<file path="config.mk">
export PLATFORM = ihp-sg13g2
export DESIGN_NAME = execute_stage_flat
export DESIGN_NICKNAME = d
export VERILOG_FILES = /design/src/rtl/execute_stage_if.sv /design/src/rtl/execute_stage.sv /design/src/flat_wrapper.sv
export SDC_FILE = /design/constraint.sdc
export NUM_CORES = 2
export LEC_CHECK = 0
export ABC_AREA = 1
export BUFFER_PORTS_ARGS = -buffer_cell sg13g2_buf_2
export CELL_PAD_IN_SITES_DETAIL_PLACEMENT = 1
export CELL_PAD_IN_SITES_GLOBAL_PLACEMENT = 2
export CORE_MARGIN = 24
export CORE_UTILIZATION = 41
export CTS_BUF_LIST = sg13g2_buf_8 sg13g2_buf_16
export DETAILED_ROUTE_END_ITERATION = 8
export PLACE_DENSITY_LB_ADDON = 0.1
export SLEW_MARGIN = 20
export SYNTH_ARGS = -nofsm -noshare
export SYNTH_HDL_FRONTEND = slang
export SYNTH_SLANG_ARGS = --single-unit
</file>
<file path="constraint.sdc">
create_clock -name clk -period 8.55 [get_ports clk]
set_clock_uncertainty 0.15 [all_clocks]
set_input_delay 0.855 -clock clk [delete_from_list [all_inputs] [get_ports clk]]
set_output_delay 0.855 -clock clk [all_outputs]
set_load 0.05 [all_outputs]
</file>
<file path="src/rtl/execute_stage_if.sv">
//------------------------------------------------------------------------------
// execute_stage_if : decoded-instruction in, register-file write port out
// Rev 1.0
//------------------------------------------------------------------------------
`default_nettype none

interface execute_stage_if #(
   parameter int DATA_W = 32,
   parameter int ADDR_W = 5
);
   logic              in_valid;
   logic              in_ready;
   logic [3:0]        alu_op;
   logic [ADDR_W-1:0] rs_1;
   logic [ADDR_W-1:0] rs_2;
   logic [DATA_W-1:0] rout_1;
   logic [DATA_W-1:0] rout_2;
   logic [DATA_W-1:0] imm;
   logic              use_imm;
   logic [ADDR_W-1:0] rd;
   logic              out_valid;
   logic              out_ready;
   logic              write_enable;
   logic [ADDR_W-1:0] write_address;
   logic [DATA_W-1:0] write_data;

   modport master (
      output in_valid, alu_op, rs_1, rs_2, rout_1, rout_2, imm, use_imm, rd, out_ready,
      input  in_ready, out_valid, write_enable, write_address, write_data
   );

   modport slave (
      input  in_valid, alu_op, rs_1, rs_2, rout_1, rout_2, imm, use_imm, rd, out_ready,
      output in_ready, out_valid, write_enable, write_address, write_data
   );
endinterface

`default_nettype wire

</file>
<file path="src/rtl/execute_stage.sv">
//------------------------------------------------------------------------------
// execute_stage : ALU with self-forwarding, multi-cycle MUL, EX/WB result reg
// Rev 1.0
//------------------------------------------------------------------------------
`default_nettype none

module execute_stage #(
   parameter int DATA_W  = 32,
   parameter int ADDR_W  = 5,
   parameter int MUL_LAT = 4
) (
   input  logic             clk,
   input  logic             rst_n,
   execute_stage_if.slave   bus
);

   localparam logic [3:0] c_OP_ADD  = 4'd0;
   localparam logic [3:0] c_OP_SUB  = 4'd1;
   localparam logic [3:0] c_OP_AND  = 4'd2;
   localparam logic [3:0] c_OP_OR   = 4'd3;
   localparam logic [3:0] c_OP_XOR  = 4'd4;
   localparam logic [3:0] c_OP_SLL  = 4'd5;
   localparam logic [3:0] c_OP_SRL  = 4'd6;
   localparam logic [3:0] c_OP_SRA  = 4'd7;
   localparam logic [3:0] c_OP_SLT  = 4'd8;
   localparam logic [3:0] c_OP_SLTU = 4'd9;
   localparam logic [3:0] c_OP_MUL  = 4'd10;
   localparam logic [3:0] c_MUL_CNT = 4'(MUL_LAT - 1);

   typedef enum logic [1:0] {
      S_IDLE     = 2'd0,
      S_MUL_BUSY = 2'd1,
      S_RESULT   = 2'd2
   } state_t;

   state_t            r_state;
   logic [3:0]        r_cnt;
   logic [ADDR_W-1:0] r_rd;
   logic [DATA_W-1:0] r_result;

   logic              w_accept;
   logic              w_commit;
   logic              w_is_mul;
   logic [DATA_W-1:0] w_a;
   logic [DATA_W-1:0] w_b;
   logic [4:0]        w_shamt;
   logic [DATA_W-1:0] w_alu;

   assign bus.out_valid     = (r_state == S_RESULT);
   assign bus.in_ready      = (r_state == S_IDLE) | ((r_state == S_RESULT) & bus.out_ready);
   assign w_accept          = bus.in_valid & bus.in_ready;
   assign w_commit          = bus.out_valid & bus.out_ready;
   assign bus.write_enable  = w_commit;
   assign bus.write_address = r_rd;
   assign bus.write_data    = r_result;
   assign w_is_mul          = (bus.alu_op == c_OP_MUL);

   // The held result wins even if it commits this edge: the regfile read is stale.
   assign w_a     = (bus.out_valid && (r_rd == bus.rs_1)) ? r_result : bus.rout_1;
   assign w_b     = bus.use_imm ? bus.imm :
                    ((bus.out_valid && (r_rd == bus.rs_2)) ? r_result : bus.rout_2);
   assign w_shamt = w_b[4:0];

   always_comb begin
      w_alu = '0;
      case (bus.alu_op)
         c_OP_ADD:  w_alu = w_a + w_b;
         c_OP_SUB:  w_alu = w_a - w_b;
         c_OP_AND:  w_alu = w_a & w_b;
         c_OP_OR:   w_alu = w_a | w_b;
         c_OP_XOR:  w_alu = w_a ^ w_b;
         c_OP_SLL:  w_alu = w_a << w_shamt;
         c_OP_SRL:  w_alu = w_a >> w_shamt;
         c_OP_SRA:  w_alu = $signed(w_a) >>> w_shamt;
         c_OP_SLT:  w_alu = {{(DATA_W-1){1'b0}}, ($signed(w_a) < $signed(w_b))};
         c_OP_SLTU: w_alu = {{(DATA_W-1){1'b0}}, (w_a < w_b)};
         c_OP_MUL:  w_alu = w_a * w_b;
         default:   w_alu = '0;
      endcase
   end

   // The product is formed at accept; MUL_BUSY only paces its release.
   always_ff @(posedge clk) begin
      if (!rst_n) begin
         r_state  <= S_IDLE;
         r_cnt    <= '0;
         r_rd     <= '0;
         r_result <= '0;
      end else begin
         if (w_accept) begin
            r_rd     <= bus.rd;
            r_result <= w_alu;
            r_cnt    <= c_MUL_CNT;
         end
         case (r_state)
            S_IDLE: begin
               if (w_accept)
                  r_state <= w_is_mul ? S_MUL_BUSY : S_RESULT;
            end
            S_MUL_BUSY: begin
               if (r_cnt == 4'd0)
                  r_state <= S_RESULT;
               else
                  r_cnt <= r_cnt - 4'd1;
            end
            S_RESULT: begin
               if (w_commit) begin
                  if (w_accept)
                     r_state <= w_is_mul ? S_MUL_BUSY : S_RESULT;
                  else
                     r_state <= S_IDLE;
               end
            end
            default: r_state <= S_IDLE;
         endcase
      end
   end

endmodule

`default_nettype wire
</file>
<file path="src/flat_wrapper.sv">
// flat-port wrapper written by rule: the top's interface ports become plain ports
module execute_stage_flat 
#(
   parameter int DATA_W  = 32,
   parameter int ADDR_W  = 5,
   parameter int MUL_LAT = 4
)
  (clk, rst_n, bus_in_valid, bus_alu_op, bus_rs_1, bus_rs_2, bus_rout_1, bus_rout_2, bus_imm, bus_use_imm, bus_rd, bus_out_ready, bus_in_ready, bus_out_valid, bus_write_enable, bus_write_address, bus_write_data);
  execute_stage_if #(.DATA_W(DATA_W), .ADDR_W(ADDR_W)) bus_i ();
  input  logic clk;
  input  logic rst_n;
  input wire logic [$bits(bus_i.in_valid)-1:0] bus_in_valid;
  input wire logic [$bits(bus_i.alu_op)-1:0] bus_alu_op;
  input wire logic [$bits(bus_i.rs_1)-1:0] bus_rs_1;
  input wire logic [$bits(bus_i.rs_2)-1:0] bus_rs_2;
  input wire logic [$bits(bus_i.rout_1)-1:0] bus_rout_1;
  input wire logic [$bits(bus_i.rout_2)-1:0] bus_rout_2;
  input wire logic [$bits(bus_i.imm)-1:0] bus_imm;
  input wire logic [$bits(bus_i.use_imm)-1:0] bus_use_imm;
  input wire logic [$bits(bus_i.rd)-1:0] bus_rd;
  input wire logic [$bits(bus_i.out_ready)-1:0] bus_out_ready;
  output wire logic [$bits(bus_i.in_ready)-1:0] bus_in_ready;
  output wire logic [$bits(bus_i.out_valid)-1:0] bus_out_valid;
  output wire logic [$bits(bus_i.write_enable)-1:0] bus_write_enable;
  output wire logic [$bits(bus_i.write_address)-1:0] bus_write_address;
  output wire logic [$bits(bus_i.write_data)-1:0] bus_write_data;
  assign bus_i.in_valid = bus_in_valid;
  assign bus_i.alu_op = bus_alu_op;
  assign bus_i.rs_1 = bus_rs_1;
  assign bus_i.rs_2 = bus_rs_2;
  assign bus_i.rout_1 = bus_rout_1;
  assign bus_i.rout_2 = bus_rout_2;
  assign bus_i.imm = bus_imm;
  assign bus_i.use_imm = bus_use_imm;
  assign bus_i.rd = bus_rd;
  assign bus_i.out_ready = bus_out_ready;
  assign bus_in_ready = bus_i.in_ready;
  assign bus_out_valid = bus_i.out_valid;
  assign bus_write_enable = bus_i.write_enable;
  assign bus_write_address = bus_i.write_address;
  assign bus_write_data = bus_i.write_data;
  execute_stage #(.DATA_W(DATA_W), .ADDR_W(ADDR_W), .MUL_LAT(MUL_LAT)) u_core (.clk(clk), .rst_n(rst_n), .bus(bus_i));
endmodule
</file>
==> flow_summary.rst <==
.. list-table::
   :header-rows: 1

   * - Metric
     - Value
   * - First-pass GRT wire length
     - 261200 µm
   * - Estimated wirelength of the detail-placed design
     - 161300 µm
   * - Mean number of vias per cell
     - 6.323
   * - Clock latency on the worst-skew pair
     - 0.19 ns
   * - Routability-driven placement congestion ratio
     - 0.5969
   * - Number of buffers inserted by hold repair at cts
     - 0
   * - Top_reg_cell synth
     - dfrbpq_1
   * - Netlist cell types
     - 37
   * - First-pass iteration count of the detailed router
     - 5
   * - Clk pin slew, worst setup/hold paths
     - 0.03 ns
   * - Placement Rows
     - 91
   * - Final-layout setup total negative slack
     - 0 ns
   * - Crit path required time
     - 8.45 ns
   * - Setup Buffers After CTS
     - 0
   * - Share of cells above drive strength 1
     - 7.590%
   * - Wire length reported by the detailed router
     - 185300 µm
   * - R2R Path Start
     - u_core.r_state[1]
   * - Largest net degree at the start of global routing
     - 9
   * - Pins over their fanout limit
     - 0
   * - Clock Sinks
     - 43
   * - Maximum fanout along the worst path
     - 8
   * - Fin. max-slew vios
     - 0
   * - # fillers
     - 9990
   * - Area growth from synthesis to final layout
     - 1.607%
   * - Number of antenna-violating nets in the routed design
     - 0
   * - Maximum buffer depth of the clock tree
     - 2
   * - GRT Residual Overflow
     - 0
   * - Setup repair after global routing missed its margin
     - no
   * - Arrival @ worst endpoint
     - 6.91 ns
   * - Total instance count after detailed placement
     - 5230
   * - Number of CTS-inserted buffers
     - 9
   * - Synth Area per Inst
     - 9.991 µm²
   * - Number of cells on the critical path
     - 46
   * - Post-route fraction of the period consumed by the critical path
     - 81.99%
   * - Hold/Removal Path Class
     - register to register
   * - Cell type group with the largest total delay on the critical path
     - simple AND/OR/NAND/NOR gates
   * - Tot GR Track Use
     - 14.74%
   * - Layout Cells excl Fill
     - 5244
   * - Worst Setup EP
     - u_core.bus.write_data[28]
   * - Worst relative slew slack
     - 65.91%
   * - Cell seen most often among critical-path stages
     - nand2_2
   * - Complex-gate fraction of the synthesized area
     - 19.17%
   * - Number of endpoints failing setup at the final stage
     - 0
   * - Worst setup slack for register-to-register paths
     - 1.90 ns
   * - Die boundary height
     - 398.0 µm
   * - Number of warnings printed during yosys synthesis
     - 1
   * - Footprint of the multi-input gates
     - 0.04210 mm²
   * - Final layout net count
     - 5361
   * - Number of synthesized register bits
     - 43
   * - Cell with the largest stage delay on the worst path
     - nor2_1
   * - Reg2Reg Depth
     - 45
   * - Root buffer cell
     - buf_16
   * - Tap cell instance count
     - 0
   * - Overall via count from detail_route
     - 33160
   * - Number of antenna diodes
     - 0
   * - Antenna violations before repair
     - 2
   * - Biggest cell delay along the critical path
     - 0.37 ns
   * - Die boundary width
     - 398.0 µm
   * - Metal3 wire length
     - 86870 µm
   * - Starting DRT DRC Count
     - 2292
   * - Synth Instances
     - 5028
   * - Simple-Gate Fraction of Synth Area
     - 39.09%
   * - Max-cap violations
     - 0
   * - Starting Density
     - 41.73%
   * - Metal2 wire length
     - 87120 µm
   * - Number of instances resized during post-cts repair
     - 0
   * - CP Class
     - input pin to register
   * - Final Hold Viols
     - 0
   * - Worst reg2reg path endpoint
     - u_core.bus.write_data[28]
   * - Kind of end point of the critical path
     - register
   * - Number of global-route vias before repair
     - 32990
   * - Outcome
     - finished clean
   * - Multiplexer area fraction after synthesis
     - 1.336%
   * - Residual DRC
     - 0
   * - Worst Setup Start Kind
     - input pin
   * - Max H-tree Level
     - 3
   * - Worst Max-Slew Pin Slew
     - 0.8548 ns
   * - Dominant combinational cell family by area after synthesis
     - simple AND/OR/NAND/NOR gates
   * - Core footprint
     - 0.1204 mm²
   * - Routed length on Metal4
     - 10530 µm
   * - Clock period minus final worst setup slack
     - 7.010 ns
   * - Final routed wire length divided by cell count
     - 35.33 µm
   * - Count of buffer and inverter cells on the critical path
     - 6
   * - PortBufs
     - 159
   * - Die area
     - 0.1584 mm²
   * - Synth Cell Area
     - 0.05023 mm²
   * - Area occupied by registers
     - 0.002107 mm²
   * - Clock tree from TritonCTS
     - done
   * - Seq/Total Area, Yosys
     - 4.194%
   * - Number of top-level pins
     - 160
   * - Beginning of the critical path
     - bus_rs_2[0]
   * - Xor and xnor area share after synthesis
     - 24.21%
   * - Upper clock frequency limit
     - 142.6 MHz
-- sequential cells by signal (all words and copies together) (netlist names) --
signal,cells
u_core.bus.write_address,5
u_core.bus.write_data,32
u_core.r_cnt,4
u_core.r_state,2
-- cells by family (layout without fill, tap and decap cells) --
group                     count (synthesis)  after routing
muxes                                    37             37
other                                     1             43
xor gates and xnor gates                838            838
and+or+nand+nor                        2408           2408
DFF                                      43             43
AOI/OAI and AO/OA                       961            961
buffers and inverters                   740            914
-- metal layers --
| layer | global-route usage, % | up-vias | share of wire (%) |
|---|---|---|---|
| Metal1 | - | 16400 | - |
| Metal2 | 33.37 | 15710 | 47 |
| Metal3 | 25.26 | 1010 | 47 |
| Metal4 | 0.9261 | 41 | 5.7 |
| Metal5 | 0.1620 | - | 0.41 |
-- placed cells by master (no fill, tap or decap), types with 43 or more instances in the layout --
cell type / instances
buf_1: 255
xnor2_1: 330
and2_1: 97
a21oi_1: 479
nand2_1: 857
nor2_1: 694
inv_1: 459
xor2_1: 508
nor2b_1: 129
nand2b_1: 107
o21ai_1: 259
buf_2: 159
nand3_1: 243
a21o_1: 111
nand2_2: 108
a221oi_1: 58
dfrbpq_1: 43
tiehi: 43
-- cell usage after synthesis (15+ instances only) --
master | count | area share [%]
nand2_1 | 857 | 12
nor2_1 | 694 | 10
xor2_1 | 508 | 15
a21oi_1 | 479 | 8.7
inv_1 | 454 | 4.9
xnor2_1 | 330 | 9.5
o21ai_1 | 259 | 4.7
nand3_1 | 243 | 4.4
nor2b_1 | 129 | 2.3
a21o_1 | 111 | 2.8
nand2_2 | 108 | 2.3
nand2b_1 | 107 | 1.9
buf_1 | 105 | 1.5
and2_1 | 97 | 1.8
buf_2 | 63 | 1.1
a221oi_1 | 58 | 1.7
dfrbpq_1 | 43 | 4.2
nor2_2 | 40 | 0.87
buf_4 | 39 | 1.1
buf_8 | 37 | 1.7
mux2_1 | 37 | 1.3
nand3b_1 | 31 | 0.78
a22oi_1 | 28 | 0.60
a21oi_2 | 26 | 0.75
nor4_1 | 21 | 0.46
nand4_1 | 20 | 0.43
nor3_1 | 20 | 0.36
inv_2 | 15 | 0.22
-- final cells by class --
type                            instances  share of cell area [%]
Multi-Input combinational cell       4244                   82.48
Tie cell                               43                  0.6114
Timing Repair Buffer                  414                   6.452
Clock inverter                          5                 0.05332
Clock buffer                            9                  0.7998
Sequential cell                        43                   4.127
Inverter                              486                   5.474
-- worst min path at each step --
stage | slack, ns | to | start | cells after the start
floorplan | 0.12 | u_core.r_cnt[3] | u_core.r_cnt[3] | 2
global placement | 0.14 | u_core.r_cnt[3] | u_core.r_cnt[3] | 2
detailed placement | 0.15 | u_core.r_cnt[3] | u_core.r_cnt[3] | 2
CTS | 0.16 | u_core.r_cnt[3] | u_core.r_cnt[3] | 2
global route | 0.18 | u_core.r_cnt[3] | u_core.r_cnt[3] | 2
finish | 0.16 | u_core.r_cnt[3] | u_core.r_cnt[3] | 2
-- tightest hold or removal path: stages (launching register included) --
cell and delay, ns:
dfrbpq_1 0.18, inv_1 0.05, nor4_1 0.05
-- per-stage QoR --
| stage | cell area (µm²) | setup WS, ns | hold slack [ns] | util [%] |
|---|---|---|---|---|
| after floorplan | 50540 | 3.239 | 0.1209 | - |
| after global placement | 50610 | 1.482 | 0.1432 | 42.04 |
| after detailed placement | 50610 | 1.254 | 0.1479 | 42.04 |
| after CTS | 51040 | 1.472 | 0.1583 | 42.40 |
| after global routing | 51040 | 0.9028 | 0.1787 | 42.40 |
| final | 51040 | 1.540 | 0.1602 | 42.40 |
Power is left out: the tool's default activity adds up to more than one toggle a clock period on the data nets, which glitch-free logic cannot reach.
